Note: the PDK is modified. The flow below ran on IHP SG13G2 with a modified .lib file, in which the cells' delays, pin capacitances and power were randomly rescaled. The results are therefore not those of the original IHP SG13G2. The other PDK files (.lef, .gds, wire RC) are unchanged.

`src/rtl/pc_call_stack.sv`:
```
// pc_call_stack: program counter with return-address stack, next-address selection and sticky stack error flags
module pc_call_stack #(
  parameter int PC_WIDTH    = 5,
  parameter int STACK_DEPTH = 8,
  parameter int SP_WIDTH    = 4
) (
  input  logic                clk,
  input  logic                rst,
  input  logic                halt,
  input  logic                jmp,
  input  logic                cal,
  input  logic                ret,
  input  logic [PC_WIDTH-1:0] jmp_addr,
  output logic [PC_WIDTH-1:0] pc,
  output logic [PC_WIDTH-1:0] top_addr,
  output logic [SP_WIDTH-1:0] sp,
  output logic                stack_empty,
  output logic                stack_full,
  output logic                overflow,
  output logic                underflow
);
  localparam int AW = SP_WIDTH - 1;
  logic [PC_WIDTH-1:0] stack [STACK_DEPTH];
  logic [PC_WIDTH-1:0] pc_inc;
  logic [AW-1:0]       top_idx;
  assign pc_inc      = pc + 1'b1;
  assign top_idx     = AW'(sp - 1'b1);
  assign stack_empty = sp == '0;
  assign stack_full  = sp == SP_WIDTH'(STACK_DEPTH);
  assign top_addr    = stack_empty ? '0 : stack[top_idx];
  // cal carries a companion jmp from the decoder; cal/ret are checked first so that jmp is ignored then
  always_ff @(posedge clk or posedge rst)
    if (rst) begin
      pc        <= '0;
      sp        <= '0;
      overflow  <= 1'b0;
      underflow <= 1'b0;
      for (int i = 0; i < STACK_DEPTH; i++) stack[i] <= '0;
    end else if (!halt) begin
      if (ret) begin
        if (stack_empty) begin
          pc        <= pc_inc;
          underflow <= 1'b1;
        end else begin
          pc <= top_addr;
          sp <= sp - 1'b1;
        end
      end else if (cal) begin
        if (stack_full) begin
          pc       <= pc_inc;
          overflow <= 1'b1;
        end else begin
          stack[sp[AW-1:0]] <= pc_inc;
          sp                <= sp + 1'b1;
          pc                <= jmp_addr;
        end
      end else begin
        pc <= jmp ? jmp_addr : pc_inc;
      end
    end
endmodule

```
`config.mk`:
```
export PLATFORM = ihp-sg13g2
export DESIGN_NAME = pc_call_stack
export DESIGN_NICKNAME = d
export VERILOG_FILES = /design/src/rtl/pc_call_stack.sv
export SDC_FILE = /design/constraint.sdc
export NUM_CORES = 1
export LEC_CHECK = 0
export BUFFER_PORTS_ARGS = -buffer_cell sg13g2_buf_2
export CAP_MARGIN = 20
export CELL_PAD_IN_SITES_DETAIL_PLACEMENT = 0
export CELL_PAD_IN_SITES_GLOBAL_PLACEMENT = 2
export CORE_MARGIN = 20
export CORE_UTILIZATION = 40
export CTS_CLUSTER_DIAMETER = 150
export CTS_CLUSTER_SIZE = 8
export DETAILED_ROUTE_END_ITERATION = 10
export LIB_FILES = /design/modified/sg13g2_stdcell_typ_1p20V_25C.lib
export PLACE_DENSITY_LB_ADDON = 0.1
export SETUP_SLACK_MARGIN = 0.4
export SLEW_MARGIN = 15
export SYNTH_ARGS = -nofsm -noshare
export SYNTH_HDL_FRONTEND = slang
export SYNTH_SLANG_ARGS = --single-unit
```
`constraint.sdc`:
```
create_clock -name clk -period 1.1 [get_ports clk]
set_input_delay 0.165 -clock clk [delete_from_list [all_inputs] [get_ports clk]]
set_output_delay 0.165 -clock clk [all_outputs]
set_load 0.05 [all_outputs]
```
`ihp-sg13g2_excerpts/config.mk`:
```
# From ihp-sg13g2/config.mk (excerpt)
# The design's config.mk overrides what is set with ?=.
export DONT_USE_CELLS += \
sg13g2_lgcp_1 \
sg13g2_sighold \
sg13g2_slgcp_1 \
sg13g2_dfrbp_2
export IO_PLACER_V ?= Metal2
export IO_PLACER_H ?= Metal3
export CORE_MARGIN ?= 17.5
export PLACE_DENSITY ?= 0.65
export MIN_ROUTING_LAYER    ?= Metal2
export MAX_ROUTING_LAYER    ?= Metal5
```
`ihp-sg13g2_excerpts/tech.lef`:
```
# From ihp-sg13g2/lef/sg13g2_tech.lef (excerpt)
LAYER Metal2
  TYPE ROUTING ;
  DIRECTION VERTICAL ;
  PITCH 0.48 ;
  WIDTH 0.20 ;
END Metal2
LAYER Metal3
  TYPE ROUTING ;
  DIRECTION HORIZONTAL ;
  PITCH 0.42 ;
  WIDTH 0.20 ;
END Metal3
LAYER Metal4
  TYPE ROUTING ;
  DIRECTION VERTICAL ;
  PITCH 0.48 ;
  WIDTH 0.20 ;
END Metal4
LAYER Metal5
  TYPE ROUTING ;
  DIRECTION HORIZONTAL ;
  PITCH 0.42 ;
  WIDTH 0.20 ;
END Metal5
# From ihp-sg13g2/lef/sg13g2_stdcell.lef (excerpt)
SITE CoreSite
  CLASS CORE ;
  SIZE 0.48 BY 3.78 ;
END CoreSite
```
`ihp-sg13g2_excerpts/setRC.tcl`:
```
# From ihp-sg13g2/setRC.tcl (excerpt)
# kohm/um and pF/um, for estimates until the routed wires are extracted.
set_layer_rc -layer Metal2 -resistance 2.53519E-03 -capacitance 1.69121E-04
set_layer_rc -layer Metal3 -resistance 1.54329E-03 -capacitance 1.82832E-04
set_layer_rc -layer Metal4 -resistance 6.31424E-04 -capacitance 1.66454E-04
set_layer_rc -layer Metal5 -resistance 6.84051E-04 -capacitance 8.57431E-05
set_wire_rc -signal -resistance 2.07259E-03 -capacitance 1.73072E-04
set_wire_rc -clock -resistance 2.48603E-03 -capacitance 1.44812E-04
```
`ihp-sg13g2_excerpts/modified/cells.lib`:
```
/* Modified .lib (not the original IHP SG13G2 values) */
/* An excerpt, not the whole library; the values are the modified ones that the flow read. It holds,
   for a selection of cell families, the type with the most instances after synthesis of the first
   run. Some cells of the worst setup path after synthesis of the first run are included. Some of
   that path's arcs have their delay table, with only the index points near the path's slews and
   loads. Where several tables fit an arc's edges, the slowest sets its delay; tables that set no
   delay on this path are left out. The other tables are samples, cut to their first index points.
   Everything else is left out. */
/* /design/modified/sg13g2_stdcell_typ_1p20V_25C.lib (modified) */
library (sg13g2_stdcell_typ_1p20V_25C) {
  delay_model : table_lookup;
  capacitive_load_unit (1,pf);
  leakage_power_unit : "1pW";
  time_unit : "1ns";
  voltage_unit : "1V";
  nom_voltage : 1.2;
  power_lut_template (POWER_7x7ds1) {
    variable_1 : input_transition_time;
    variable_2 : total_output_net_capacitance;
  }
  lu_table_template (TIMING_DELAY_7x7ds1) {
    variable_1 : input_net_transition;
    variable_2 : total_output_net_capacitance;
  }
  power_lut_template (passive_POWER_7x1ds1) {
    variable_1 : input_transition_time;
  }
  cell (sg13g2_a21oi_1) {
    area : 9.072;
    cell_leakage_power : 104.174;
    pin (Y) {
      direction : "output";
      function : "!((A1*A2)+B1)";
      internal_power () {
        related_pin : "B1";
        rise_power (POWER_7x7ds1) {
          index_1 ("0.0186, 0.0966, 0.174");
          index_2 ("0.001, 0.0234, 0.039");
          values ( \
            "0.00273393, 0.0032794, 0.00322908", \
            "0.00266146, 0.00297601, 0.00303457", \
            "0.0028492, 0.00288269, 0.00295523" \
          );
        }
      }
    }
    pin (A1) {
      direction : "input";
      capacitance : 0.00352629;
      rise_capacitance : 0.00349353;
      fall_capacitance : 0.00355905;
    }
    pin (A2) {
      direction : "input";
      capacitance : 0.0035679;
      rise_capacitance : 0.00362211;
      fall_capacitance : 0.0035137;
    }
    pin (B1) {
      direction : "input";
      capacitance : 0.0033676;
      rise_capacitance : 0.0034501;
      fall_capacitance : 0.00328511;
    }
  }
  cell (sg13g2_a221oi_1) {
    area : 14.5152;
    pin (Y) {
      direction : "output";
      function : "!((A1*A2)+(B1*B2)+C1)";
      timing () {
        related_pin : "C1";
        timing_sense : negative_unate;
        timing_type : combinational;
        when : "(!A1 * !A2 * B1 * !B2)";
        cell_rise (TIMING_DELAY_7x7ds1) {
          index_1 ("0.0186, 0.0966");
          index_2 ("0.001, 0.0234, 0.039");
          values ( \
            "0.0389347, 0.145846, 0.218686", \
            "0.0571094, 0.166515, 0.239674" \
          );
        }
      }
    }
    pin (A1) {
      direction : "input";
      capacitance : 0.00347086;
      rise_capacitance : 0.00344126;
      fall_capacitance : 0.00350046;
    }
    pin (A2) {
      direction : "input";
      capacitance : 0.00351289;
      rise_capacitance : 0.00356939;
      fall_capacitance : 0.0034564;
    }
    pin (B1) {
      direction : "input";
      capacitance : 0.0034217;
      rise_capacitance : 0.00341197;
      fall_capacitance : 0.00343143;
    }
    pin (B2) {
      direction : "input";
      capacitance : 0.00353409;
      rise_capacitance : 0.00360974;
      fall_capacitance : 0.00345845;
    }
    pin (C1) {
      direction : "input";
      capacitance : 0.0033414;
      rise_capacitance : 0.00343204;
      fall_capacitance : 0.00325076;
    }
  }
  cell (sg13g2_and2_1) {
    area : 9.072;
    cell_leakage_power : 145.867;
    pin (X) {
      direction : "output";
      function : "(A*B)";
      timing () {
        related_pin : "A";
        timing_sense : positive_unate;
        timing_type : combinational;
        cell_rise (TIMING_DELAY_7x7ds1) {
          index_1 ("0.0186, 0.0966");
          index_2 ("0.001, 0.0234");
          values ( \
            "0.0464082, 0.0945574", \
            "0.068941, 0.117772" \
          );
        }
      }
    }
    pin (A) {
      direction : "input";
      capacitance : 0.00244086;
      rise_capacitance : 0.0024426;
      fall_capacitance : 0.00243911;
    }
    pin (B) {
      direction : "input";
      capacitance : 0.00243468;
      rise_capacitance : 0.00248592;
      fall_capacitance : 0.00238343;
    }
  }
  cell (sg13g2_buf_2) {
    area : 9.072;
    cell_leakage_power : 101.665;
    pin (X) {
      direction : "output";
      function : "A";
      timing () {
        related_pin : "A";
        timing_sense : positive_unate;
        timing_type : combinational;
        cell_rise (TIMING_DELAY_7x7ds1) {
          index_1 ("0.174, 0.3294");
          index_2 ("0.001, 0.0468");
          values ( \
            "0.0835904, 0.135205", \
            "0.108482, 0.163099" \
          );
        }
      }
    }
    pin (A) {
      direction : "input";
      capacitance : 0.00293357;
      rise_capacitance : 0.00298256;
      fall_capacitance : 0.00288458;
    }
  }
  cell (sg13g2_dfrbpq_1) {
    area : 48.9888;
    cell_leakage_power : 321.625;
    pin (Q) {
      direction : "output";
      function : "IQ";
      timing () {
        related_pin : "CLK";
        timing_sense : non_unate;
        timing_type : rising_edge;
        cell_rise (TIMING_DELAY_7x7ds1) {
          index_1 ("0.0186, 0.0966, 0.174");
          index_2 ("0.0234, 0.039, 0.0648");
          values ( \
            "0.175029, 0.209249, 0.266026", \
            "0.205165, 0.239476, 0.29597", \
            "0.225348, 0.25965, 0.316136" \
          );
        }
      }
    }
    pin (CLK) {
      direction : "input";
      capacitance : 0.00271429;
      rise_capacitance : 0.00290996;
      fall_capacitance : 0.002486;
      internal_power () {
        rise_power (passive_POWER_7x1ds1) {
          index_1 ("0.0186, 0.0966");
          values ( \
            "0.0169016, 0.0163106" \
          );
        }
      }
    }
    pin (D) {
      direction : "input";
      capacitance : 0.00139123;
      rise_capacitance : 0.00138134;
      fall_capacitance : 0.00140113;
    }
    pin (RESET_B) {
      direction : "input";
      capacitance : 0.00498493;
      rise_capacitance : 0.00499466;
      fall_capacitance : 0.00497681;
    }
    ff (IQ,IQN) {
      clear : "RESET_B'";
      clocked_on : "CLK";
      next_state : "D";
    }
  }
  cell (sg13g2_inv_1) {
    area : 5.4432;
    cell_leakage_power : 61.1131;
    pin (Y) {
      direction : "output";
      function : "!(A)";
      timing () {
        related_pin : "A";
        timing_sense : negative_unate;
        timing_type : combinational;
        cell_rise (TIMING_DELAY_7x7ds1) {
          index_1 ("0.0186, 0.0966");
          index_2 ("0.001, 0.0234");
          values ( \
            "0.0154235, 0.0636727", \
            "0.0298751, 0.0955342" \
          );
        }
      }
    }
    pin (A) {
      direction : "input";
      capacitance : 0.00266673;
      rise_capacitance : 0.00271486;
      fall_capacitance : 0.00261861;
    }
  }
  cell (sg13g2_mux2_1) {
    area : 18.144;
    cell_leakage_power : 216.778;
    pin (X) {
      direction : "output";
      function : "(!S*A0)+(S*A1)";
      timing () {
        related_pin : "A0";
        timing_sense : positive_unate;
        timing_type : combinational;
        cell_rise (TIMING_DELAY_7x7ds1) {
          index_1 ("0.0186, 0.0966");
          index_2 ("0.001, 0.0234");
          values ( \
            "0.049768, 0.0942547", \
            "0.0721395, 0.116836" \
          );
        }
      }
    }
    pin (A0) {
      direction : "input";
      capacitance : 0.00297519;
      rise_capacitance : 0.00302062;
      fall_capacitance : 0.00292975;
    }
    pin (A1) {
      direction : "input";
      capacitance : 0.00308653;
      rise_capacitance : 0.00313178;
      fall_capacitance : 0.00304128;
    }
    pin (S) {
      direction : "input";
      capacitance : 0.00540383;
      rise_capacitance : 0.00545335;
      fall_capacitance : 0.00535431;
    }
  }
  cell (sg13g2_nand2_1) {
    area : 7.2576;
    cell_leakage_power : 44.6851;
    pin (Y) {
      direction : "output";
      function : "!(A*B)";
    }
    pin (A) {
      direction : "input";
      capacitance : 0.00242418;
      rise_capacitance : 0.00245922;
      fall_capacitance : 0.00238914;
    }
    pin (B) {
      direction : "input";
      capacitance : 0.00250162;
      rise_capacitance : 0.00260067;
      fall_capacitance : 0.00240257;
    }
  }
  cell (sg13g2_nand2b_1) {
    area : 9.072;
    pin (Y) {
      direction : "output";
      function : "!(!A_N*B)";
      timing () {
        related_pin : "A_N";
        timing_sense : positive_unate;
        timing_type : combinational;
        cell_rise (TIMING_DELAY_7x7ds1) {
          index_1 ("0.0186, 0.0966");
          index_2 ("0.001, 0.0234");
          values ( \
            "0.0385465, 0.0869966", \
            "0.0632264, 0.112099" \
          );
        }
      }
    }
    pin (A_N) {
      direction : "input";
      capacitance : 0.00188343;
      rise_capacitance : 0.00190856;
      fall_capacitance : 0.0018583;
    }
    pin (B) {
      direction : "input";
      capacitance : 0.00254131;
      rise_capacitance : 0.00264072;
      fall_capacitance : 0.00244191;
    }
  }
  cell (sg13g2_nor2_1) {
    area : 7.2576;
    cell_leakage_power : 89.5574;
    pin (Y) {
      direction : "output";
      function : "!(A+B)";
      internal_power () {
        related_pin : "B";
        rise_power (POWER_7x7ds1) {
          index_1 ("0.0186, 0.0966");
          index_2 ("0.001, 0.0234, 0.039");
          values ( \
            "0.0029629, 0.00351708, 0.00352041", \
            "0.00285225, 0.00318111, 0.00322822" \
          );
        }
      }
    }
    pin (A) {
      direction : "input";
      capacitance : 0.00270621;
      rise_capacitance : 0.00268084;
      fall_capacitance : 0.00273157;
    }
    pin (B) {
      direction : "input";
      capacitance : 0.00259796;
      rise_capacitance : 0.00266357;
      fall_capacitance : 0.00253235;
    }
  }
  cell (sg13g2_nor3_1) {
    area : 9.072;
    pin (Y) {
      direction : "output";
      function : "!(A+B+C)";
      timing () {
        related_pin : "B";
        timing_sense : negative_unate;
        timing_type : combinational;
        cell_fall (TIMING_DELAY_7x7ds1) {
          index_1 ("0.3294, 0.6408, 1.263");
          index_2 ("0.001, 0.0234, 0.039");
          values ( \
            "0.0499364, 0.114404, 0.14331", \
            "0.0648216, 0.156211, 0.195703", \
            "0.0822803, 0.213678, 0.270388" \
          );
        }
      }
    }
    pin (A) {
      direction : "input";
      capacitance : 0.00267977;
      rise_capacitance : 0.00264342;
      fall_capacitance : 0.00271612;
    }
    pin (B) {
      direction : "input";
      capacitance : 0.00268981;
      rise_capacitance : 0.00268126;
      fall_capacitance : 0.00269837;
    }
    pin (C) {
      direction : "input";
      capacitance : 0.0025799;
      rise_capacitance : 0.0026488;
      fall_capacitance : 0.00251099;
    }
  }
  cell (sg13g2_o21ai_1) {
    area : 9.072;
    cell_leakage_power : 143.103;
    pin (Y) {
      direction : "output";
      function : "!((A1+A2)*B1)";
      timing () {
        related_pin : "A1";
        timing_sense : negative_unate;
        timing_type : combinational;
        cell_fall (TIMING_DELAY_7x7ds1) {
          index_1 ("0.0186, 0.0966");
          index_2 ("0.001, 0.0234");
          values ( \
            "0.0458793, 0.13997", \
            "0.0724801, 0.174789" \
          );
        }
      }
    }
    pin (A1) {
      direction : "input";
      capacitance : 0.00279839;
      rise_capacitance : 0.00287527;
      fall_capacitance : 0.0027215;
    }
    pin (A2) {
      direction : "input";
      capacitance : 0.0027727;
      rise_capacitance : 0.00292786;
      fall_capacitance : 0.00261754;
    }
    pin (B1) {
      direction : "input";
      capacitance : 0.00266399;
      rise_capacitance : 0.00273868;
      fall_capacitance : 0.0025893;
    }
  }
  cell (sg13g2_or2_1) {
    area : 9.072;
    cell_leakage_power : 106.852;
    pin (X) {
      direction : "output";
      function : "(A+B)";
      timing () {
        related_pin : "A";
        timing_sense : positive_unate;
        timing_type : combinational;
        cell_rise (TIMING_DELAY_7x7ds1) {
          index_1 ("0.0186, 0.0966");
          index_2 ("0.001, 0.0234");
          values ( \
            "0.0445297, 0.0966494", \
            "0.073889, 0.126422" \
          );
        }
      }
    }
    pin (A) {
      direction : "input";
      capacitance : 0.00269094;
      rise_capacitance : 0.00268064;
      fall_capacitance : 0.00270123;
    }
    pin (B) {
      direction : "input";
      capacitance : 0.00250386;
      rise_capacitance : 0.00256037;
      fall_capacitance : 0.00244734;
    }
  }
  cell (sg13g2_xnor2_1) {
    area : 14.5152;
    cell_leakage_power : 185.029;
    pin (Y) {
      direction : "output";
      function : "!(A^B)";
      timing () {
        related_pin : "A";
        timing_sense : non_unate;
        timing_type : combinational;
        cell_rise (TIMING_DELAY_7x7ds1) {
          index_1 ("0.0186, 0.0966, 0.174");
          index_2 ("0.001, 0.0234");
          values ( \
            "0.041341, 0.141675", \
            "0.0622727, 0.166123", \
            "0.0752759, 0.187239" \
          );
        }
      }
    }
    pin (A) {
      direction : "input";
      capacitance : 0.0059591;
      rise_capacitance : 0.00599428;
      fall_capacitance : 0.00592392;
    }
    pin (B) {
      direction : "input";
      capacitance : 0.00539361;
      rise_capacitance : 0.00541619;
      fall_capacitance : 0.00537103;
    }
  }
}
```
(results with the modified .lib)
; Word level (Yosys, flattened, before mapping)
; Index checks and enable logic that the tools add are counted.
[op_classes]
n_addsub = 3
order_cmp = 3
eq_ne = 3
muxes = 16
bitwise_logic = 5
reduce_logical = 7
[ops]
columns = cell, n
row1 = $mux W5, 9
row2 = $bwmux W40, 1
row3 = $mux W4, 4
row4 = $bmux W5 S3, 1
row5 = $demux W5 S3, 1
row6 = $reduce_and A4 Y1, 3
row7 = $ge A4 B4 Y1 const B, 2
row8 = $not A3 Y4, 2
row9 = $add A5 B1 Y5 const B, 1
row10 = $add A4 B1 Y4 const B, 1
row11 = $eq A4 B4 Y1 const B, 1
row12 = $logic_not A4 Y1, 1
row13 = $lt A4 B1 Y1 const B, 1
row14 = $ne A2 B2 Y1 const B, 2
row15 = $sub A4 B1 Y4 const B, 1
row16 = $not A1 Y1, 3
row17 = $reduce_and A3 Y1, 1
row18 = $reduce_bool A2 Y1, 1
row19 = $logic_and A1 B1 Y1, 1
[totals]
regBits = 51
in_bits = 11
output_inout_bits = 18
elab_cells = 49

; Depth between registers and ports, before layout
; Gate-level depths: netlist of the first run.
[depth]
ltp_word = 8
mapped_depth = 7
mapped_depth_nobuf = 5

; Worst setup path after synthesis of the first run
; Ideal clock, no wire load.
[synth_timing]
path_type = register to register
from = reg sp[1]
to = reg pc[1]
setup_ns = 0.101
arrival_ns = 1.061
t_required_ns = 0.999
path_slack_ns = -0.062
stages_incl_launch_ff = 8
path_buffers = 2
period_less_slack_ns = 1.162
cell_sequence = dfrbpq_1 > buf_2 > buf_8 > nand2b_1 > o21ai_1 > nor4_1 > nor3_1 > a221oi_1
[synth_via]
elab_chain_cells = 8
elab_cells_between_ends = 12
classes_between = 1 x add/sub / 1 x eq/ne / 8 x mux / 1 x bitwise / 1 x reduce/logical
[synth_lines]
columns = item, line
row1 = "start, declared", 16  ; output logic [SP_WIDTH-1:0] sp,
row2 = "start signal, assigned", 46  ; sp <= sp - 1'b1;
row3 = "start signal, assigned", 54  ; sp <= sp + 1'b1;
row4 = $sub A4 B1 Y4, n/a
row5 = $not A3 Y4 (implied by the code), 30  ; assign top_addr = stack_empty ? '0 : stack[top_idx];
row6 = $bmux W5 S3, 30
row7 = $mux W5 (implied by the code) (2 in series), 30
row8 = $mux W5 (*), 30
row9 = via top_addr[1], 15  ; output logic [PC_WIDTH-1:0] top_addr,
row10 = $mux W5 (*), 41  ; if (stack_empty) begin
row11 = $mux W5 (*), 40  ; if (ret) begin
row12 = "end signal, assigned", 42  ; pc <= pc_inc;
row13 = "end signal, assigned", 45  ; pc <= top_addr;
row14 = "end signal, assigned", 50  ; pc <= pc_inc;
row15 = "end, declared", 14  ; output logic [PC_WIDTH-1:0] pc,
; Mark *: on every way through the listed nets, which the timed path passes. The rest lies on a longest branch. The select of a mux whose other input is x is not followed.
; A chain may end at the register's enable or synchronous reset.

; Final worst setup path of the first run
[layout_timing]
from = reg sp[0]
to = out top_addr[0]
[layout_via]
elab_chain_cells = 6
elab_cells_between_ends = 7
classes_between = 1 x add/sub / 4 x mux / 1 x bitwise / 1 x reduce/logical
[layout_lines]
columns = item, line
row1 = $sub A4 B1 Y4, n/a
row2 = $not A3 Y4 (implied by the code), 30
row3 = $bmux W5 S3, 30
row4 = $mux W5 (implied by the code) (2 in series), 30
row5 = $mux W5 (*), 30
row6 = "end, declared", 15
; Mark *: on every way between the ends. The rest lies on a longest branch, timed or not. The select of a mux whose other input is x is not followed.

; Use of the excerpt's cells after synthesis of the first run
[synth_cell_usage]
columns = cell, n, total_area_um2
row1 = dfrbpq_1, 51, 2498.4
row2 = a21oi_1, 35, 317.5
row3 = nor2_1, 35, 254.0
row4 = nand2_1, 21, 152.4
row5 = inv_1, 19, 103.4
row6 = o21ai_1, 17, 154.2
row7 = mux2_1, 13, 235.9
row8 = nand2b_1, 13, 117.9
row9 = a221oi_1, 6, 87.1
row10 = and2_1, 6, 54.4
row11 = buf_2, 6, 54.4
row12 = xnor2_1, 5, 72.6
row13 = nor3_1, 4, 36.3
row14 = or2_1, 3, 27.2
row15 = other types (20), 50, 680.2
row16 = total, 284, 4846.1

; Cell delays on the worst setup path before layout of the first run
; Ideal clock, no wire load.
[synth_launch]
path_type = register to register
launch_clk_at_ns = 0.0000
[synth_path_arcs]
columns = cell, arc, edges, in_slew_ns, fanout, load_cap_pF, cell_delay_ns
row1 = dfrbpq_1, CLK -> Q, rise -> rise, 0.0000, 4, 0.0608, 0.2502
row2 = buf_2, A -> X, rise -> rise, 0.2000, 10, 0.0314, 0.1223
row3 = buf_8, A -> X, rise -> rise, 0.0556, 10, 0.0474, 0.0654
row4 = nand2b_1, A_N -> Y, rise -> rise, 0.0272, 2, 0.0080, 0.0564
row5 = o21ai_1, A1 -> Y, rise -> fall, 0.0377, 1, 0.0027, 0.0596
row6 = nor4_1, B -> Y, fall -> rise, 0.0378, 2, 0.0527, 0.3933
row7 = nor3_1, B -> Y, rise -> fall, 0.4923, 1, 0.0032, 0.0656
row8 = a221oi_1, C1 -> Y, fall -> rise, 0.0515, 1, 0.0014, 0.0484
[synth_capture]
arrival_ns = 1.0612
t_required_ns = 0.9993
path_slack_ns = -0.0619

(results with the modified .lib)
==> results.md, run 1 <==
* Detailed Place HPWL at 7.946 mm
* CP endpoint kind: output port
* Gpl congestion at 0.4671
* Global-route wire length before repair at 15.82 mm
* NumNets Final at 412
* Die width at 150.1 um
* Maximum vdd drop at 0.01640 V
* Leakage power at 0.2858 uW
* Height of the chip at 150.1 um
* Port Buf Inserts at 28
* Outcome: finished, final reports clean
* Setup Crit Path Kind: reg2out
* Core ar. at 11580 um2
* Synth unique cells at 34
* Post-DP Area at 5300 um2
* CP max FO at 5
* Metal2 wire length at 5.849 mm
* Tightest Pin Transition at 0.1658 ns
* Worst Path Required at 0.94 ns
* DR WL/cell at 26.69 um
* Clock-pin transition on the worst setup and hold timing paths at 0.03 ns
* Max-Cap Viols at 0
* Layout Skew at 0.005984 ns
* Max-fanout violation count at 0
* Antenna Nets Post-Route at 0
* Die area at 22520 um2
* Fillers at 661
* Largest net degree at the start of global routing at 9
* GR Overflow Total at 0
* # IOs at 29
* Leading register cell type out of synthesis: dfrbpq_1
* Final worst-path cycle share at 0.9313
* FP Rows at 28
* RSZ-0062 raised after global routing: yes
* CTS Hold Bufs at 0
* Initial antenna violation count at 0
* Mapped cell area at 4846 um2
* Layout area overhead at 32.91%
* # diodes at 0
* Wirelength, routed at 10.78 mm
* Count of clock tree sinks at 51
* Seq. cell area at 2513 um2
* CTS Root Cell: buf_4
* Total number of H-tree levels at 3
* Area of the multi-input gates at 2168 um2
* Vias at 2364
* Clock latency at the later pin of the worst-skew pair at 0.16 ns
* Cts bufs inserted at 9
* Fraction of layout cells with a size suffix above 1 at 0.3218
* Final instance area at 6441 um2
* Fin. Hold Viols at 0
* Max Freq at 976.1 MHz
* Mapped Cells at 284
* Initial core utilization at 0.4184
* Clock buffer depth at 2
* Avg Inst Size Synth at 17.06 um2
* Final setup viols at 0
* Tap Cells at 0
* DRC viols at 0
* Vias in the first global route at 2323
* Slew Viols, Final at 0
* Post-synthesis sequential area ratio at 0.5156
* Min-Delay Path Class: in2reg
* Yosys warning count at 1
* Post-Syn Nets at 295
* Pre-antenna DRT Iters at 4
* Number of synthesized register bits at 51
* Max_slew headroom at 0.9339
* CTS tree: built
* Setup tns final at 0 ns
* Minimum clock period at 1.024 ns
* Vias per cell at 5.851
* Pwr per Cell Area at 1819 nW/um2
* Most frequent cells in the layout: buf_2, buf_1, dfrbpq_1, nor2_1, a21oi_1
* Metal4 WL at 241 um
* Total track usage at 0.06462
* Critical Path AT at 0.86 ns
* Metal3 WL post-DR at 4.689 mm
* Startpoint class of the critical path: flip-flop
* DRT iter0 DRCs at 79
==> power by group <==
group	internal (uW)	switching, uW
registers	5670	367
clock network	343	425
logic	2350	2550
total	8370	3350
==> metal layers <==
layer | GRT usage | part of all wire | vias to the layer above
Metal1 | - | - | 1250
Metal2 | 0.1617 | 0.54 | 1077
Metal3 | 0.1036 | 0.43 | 37
Metal4 | 0 | 0.022 | 0
Metal5 | 0 | 0 | -
==> final cells by class <==
type | count | share of cell area
Inverter | 20 | 0.02141
Clock buffer | 14 | 0.02732
Sequential cell | 51 | 0.3901
Multi-Input combinational cell | 199 | 0.3366
Timing Repair Buffer | 120 | 0.2245
==> synthesized netlist by cell type, types with 2 or more instances <==
| master | n | share of area |
|---|---|---|
| nor2_1 | 35 | 0.052 |
| buf_4 | 2 | 0.0060 |
| dfrbpq_1 | 51 | 0.52 |
| xor2_1 | 4 | 0.012 |
| nand2b_1 | 13 | 0.024 |
| nand2_1 | 21 | 0.031 |
| nor3_1 | 4 | 0.0075 |
| or4_1 | 2 | 0.0060 |
| mux2_1 | 13 | 0.049 |
| nand3_1 | 5 | 0.0094 |
| nor2b_1 | 8 | 0.015 |
| a21oi_1 | 35 | 0.066 |
| a21o_1 | 2 | 0.0052 |
| a221oi_1 | 6 | 0.018 |
| xnor2_1 | 5 | 0.015 |
| mux4_1 | 3 | 0.024 |
| nor4_1 | 2 | 0.0045 |
| buf_1 | 4 | 0.0060 |
| a22oi_1 | 4 | 0.0090 |
| nor3_2 | 4 | 0.013 |
| inv_1 | 19 | 0.021 |
| o21ai_1 | 17 | 0.032 |
| buf_8 | 2 | 0.0097 |
| and2_1 | 6 | 0.011 |
| or2_1 | 3 | 0.0056 |
| buf_2 | 6 | 0.011 |
==> state kept, by name, indices dropped and copies added, names as in the netlist <==
name and flops:
stack 40, pc 5, underflow 1, sp 4, overflow 1
==> through the flow <==
| step | hold WS [ns] | instances | power (uW) | setup slack [ns] | util |
|---|---|---|---|---|---|
| after global placement | 0.2043 | 334 | 9719 | 0.1857 | 0.4576 |
| after detailed placement | 0.2064 | 334 | 9718 | 0.1913 | 0.4576 |
| after global routing | 0.1476 | 404 | 12230 | 0.008035 | 0.5561 |
| after floorplan | 0.1957 | 284 | 8873 | 0.2433 | - |
| after CTS | 0.1487 | 368 | 10950 | 0.07838 | 0.5038 |
| final | 0.1576 | 404 | 11720 | 0.07553 | 0.5561 |
==> worst max-delay path, stage by stage (launching register included) <==
cell and delay (ns):
dfrbpq_2 0.17, buf_8 0.06, or4_1 0.15, o21ai_1 0.04, o21ai_1 0.08, o21ai_1 0.09
inv_2 0.05, buf_8 0.06
==> worst paths after layout <==
path	start	end	slack, ns	cells past startpoint
worst max-delay path	sp[0]	top_addr[0]	0.08	7
worst min-delay path	ret	pc[1]	0.16	3
worst max register to register	sp[1]	stack[39]	0.16	10
worst min register to register	stack[1]	stack[1]	0.21	2
max in group asynchronous	rst	stack[30]	0.61	4
min in group asynchronous	rst	stack[7]	0.18	2
==> cell families (layout without fill, tap and decap cells) <==
family / count (synthesis) / count (layout) / synth area share
simple gates: 109 / 109 / 0.1958
compound gates: 64 / 64 / 0.1295
flops: 51 / 51 / 0.5156
mux: 17 / 17 / 0.07638
xor+xnor: 9 / 9 / 0.02696
buf+inv: 34 / 154 / 0.05579
==> repair_timing <==
action | CTS | global route
setup buffers | 20 | 36
pin swaps | 11 | 21
endpoints found under the setup margin | 56 | 57
resized for setup | 45 | 49
cloned | 0 | 0
Power figures use the tool's default switching activity.
==> inputs of run 2 (changes only) <==
--- a/config.mk
+++ b/config.mk
@@ -10,12 +10,13 @@
 export CELL_PAD_IN_SITES_DETAIL_PLACEMENT = 0
 export CELL_PAD_IN_SITES_GLOBAL_PLACEMENT = 2
 export CORE_MARGIN = 20
-export CORE_UTILIZATION = 40
+export CORE_UTILIZATION = 43
 export CTS_CLUSTER_DIAMETER = 150
 export CTS_CLUSTER_SIZE = 8
 export DETAILED_ROUTE_END_ITERATION = 10
 export LIB_FILES = /design/modified/sg13g2_stdcell_typ_1p20V_25C.lib
-export PLACE_DENSITY_LB_ADDON = 0.1
+export PLACE_DENSITY = 0.95
+export REMOVE_ABC_BUFFERS = 1
 export SETUP_SLACK_MARGIN = 0.4
 export SLEW_MARGIN = 15
 export SYNTH_ARGS = -nofsm -noshare
==> constraint.sdc (replaced) <==
create_clock -name clk -period 1.3 [get_ports clk]
set_input_delay 0.195 -clock clk [delete_from_list [all_inputs] [get_ports clk]]
set_output_delay 0.195 -clock clk [all_outputs]
set_load 0.05 [all_outputs]
(results with the modified .lib)
==> run 2 against run 1 <==
Routed wire length fell by 9.0%. Flip-flop and latch count did not move. Die area fell by 5.1%. Critical path depth did not move. Sequential power fell by 15%. Clock skew fell by 0.0018 ns. Critical endpoint unchanged. Hold slack improved by 0.037 ns. Clock power fell by 16%. Total power fell by 19%. First-iteration DRC count rose by 28%. Combinational power fell by 23%.
==> results.md, run 2 (synthesized netlist as in run 1, its figures left out) <==
* Final instance area at 5986 um2
* Worst hold endpoint: sp[0]
* Largest net degree at the start of global routing at 9
* Port Buf Inserts at 28
* Critical Path AT at 0.90 ns
* Initial core utilization at 0.4497
* DRC viols at 0
* Wirelength, routed at 9.806 mm
* CTS Root Cell: buf_4
* CTS tree: built
* Pwr per Cell Area at 1591 nW/um2
* Detailed Place HPWL at 7.271 mm
* Hold depth at 3
* # IOs at 29
* Metal4 WL at 480 um
* Final worst-path cycle share at 0.8419
* Final setup viols at 0
* Max reg flops at 40
* Slowest stage delay, CP at 0.18 ns
* Max Freq at 913.6 MHz
* Most used cell along the critical path: o21ai_1
* Initial antenna violation count at 0
* Minimum clock period at 1.095 ns
* DRT iter0 DRCs at 101
* CP max FO at 5
* Slowest-stage cell, CP: dfrbpq_2
* Top flop regs: stack (40), pc (5), sp (4)
* Max Used Layer: Metal5
* Most frequent cells in the layout: dfrbpq_1, buf_1, buf_2, a21oi_1, nor2_1
* Vias per cell at 6.284
* Max-fanout violation count at 0
* Reg with most FFs: stack
* Leakage power at 0.2725 uW
* Fin. Hold Viols at 0
* Clock-pin transition on the worst setup and hold timing paths at 0.03 ns
* Die width at 146.2 um
* Height of the chip at 146.2 um
* Vias in the first global route at 2377
* Global-route wire length before repair at 14.83 mm
* FP Rows at 27
* Max_slew headroom at 0.9284
* Antenna Nets Post-Route at 0
* Max-Cap Viols at 0
* Commonest non-fill, non-tap cell in the layout: dfrbpq_1
* CTS Hold Bufs at 0
* Layout Skew at 0.004136 ns
* Total number of H-tree levels at 3
* Total track usage at 0.06141
* Slew Viols, Final at 0
* Startpoint class of the critical path: flip-flop
* Setup Crit Path Kind: reg2out
* Min-Delay Path Class: in2reg
* CP Cell Sequence: buf_8, nand2b_1, o21ai_1, o21ai_1, o21ai_1, inv_1, buf_8
* Gpl congestion at 0.4941
* Post-DP Area at 5211 um2
* Cts bufs inserted at 9
* Core ar. at 10780 um2
* Crit Reg-Reg Startpoint: sp[1]
* Buffers & Inverters on Critical Path at 3
* Die area at 21360 um2
* Clock buffer depth at 2
* NumNets Final at 388
* Worst Path Required at 1.11 ns
* Maximum vdd drop at 0.01617 V
* Setup tns final at 0 ns
* Outcome: finished, final reports clean
* Tightest Pin Transition at 0.1796 ns
* GR Overflow Total at 0
* Reg2Reg Setup Slack at 0.21 ns
* Largest delay contributor family on the critical path: compound AO/OA/AOI/OAI gates
* Tap Cells at 0
* R2R Path End: pc[2]
* Count of clock tree sinks at 51
* DR WL/cell at 25.81 um
* Hold path startpoint: halt
* Pre-antenna DRT Iters at 4
* Clock latency at the later pin of the worst-skew pair at 0.16 ns
* # diodes at 0
* R2R depth at 15
* CP endpoint kind: output port
* RSZ-0062 raised after global routing: yes
* Fillers at 570
* Metal2 wire length at 4.869 mm
* Fraction of layout cells with a size suffix above 1 at 0.2316
* Metal3 WL post-DR at 4.450 mm
* Layout area overhead at 23.51%
* Vias at 2388
[run 2: cell types whose count changed in the layout (fill, tap and decap cells not counted), moves of 5 or more]
cell,delta
dfrbpq_1,+5
buf_4,-6
dfrbpq_2,-5
buf_2,-10
buf_8,-5
[run 2: worst register-to-register path, stage by stage, from the launching register on]
cell      delay [ns]
dfrbpq_2        0.18
buf_4           0.09
mux2_1          0.11
a22oi_1         0.07
nor2_1          0.03
a221oi_1        0.05
buf_2           0.07
buf_1           0.05
buf_1           0.04
buf_1           0.04
buf_1           0.04
buf_1           0.05
buf_1           0.05
buf_1           0.04
buf_1           0.04
a221oi_1        0.03
[run 2: area by class of cell]
type / count / area (um2) / area share
Clock buffer: 14 / 176.0 / 0.02940
Inverter: 20 / 128.8 / 0.02152
Multi-Input combinational cell: 199 / 2125 / 0.3550
Sequential cell: 51 / 2504 / 0.4183
Timing Repair Buffer: 96 / 1052 / 0.1758
[run 2: worst max-delay path by stage]
stage               startpoint          end  slack (ns)  cells after the start
floorplan                sp[0]        pc[1]       0.001                      5
global placement         sp[0]  top_addr[2]        0.26                      5
detailed placement       sp[1]  top_addr[0]        0.25                      7
CTS                      sp[1]  top_addr[0]        0.22                      7
global route             sp[1]        pc[2]        0.13                     15
finish                   sp[1]  top_addr[0]        0.21                      7
[run 2: metal layers]
layer | global-route usage | up-vias
Metal5 | 0 | -
Metal4 | 0.0006466 | 2
Metal3 | 0.09967 | 64
Metal2 | 0.1515 | 1120
Metal1 | - | 1202
[run 2: metrics by stage]
step	total power (uW)	util	hold WS [ns]	worst slack (ns)	instances
6_report	9523	0.5554	0.1949	0.2055	380
5_1_grt	9913	0.5554	0.1865	0.1330	380
4_1_cts	9219	0.5286	0.1908	0.2181	367
3_5_place_dp	8048	0.4835	0.2063	0.2527	335
3_3_place_gp	8014	0.4835	0.2046	0.2633	335
2_1_floorplan	7132	-	0.1957	0.001276	270
[run 2: repair_timing]
item | CTS | global route
gates resized for setup | 28 | 35
setup buffers | 18 | 13
pin swaps | 6 | 10
cloned | 0 | 0
endpoints found under the setup margin | 14 | 21
[run 2: report_power, final]
part	total (uW)	internal [uW]	switching [uW]
combinational	3770	1730	2030
clock	647	290	357
sequential	5110	4780	329
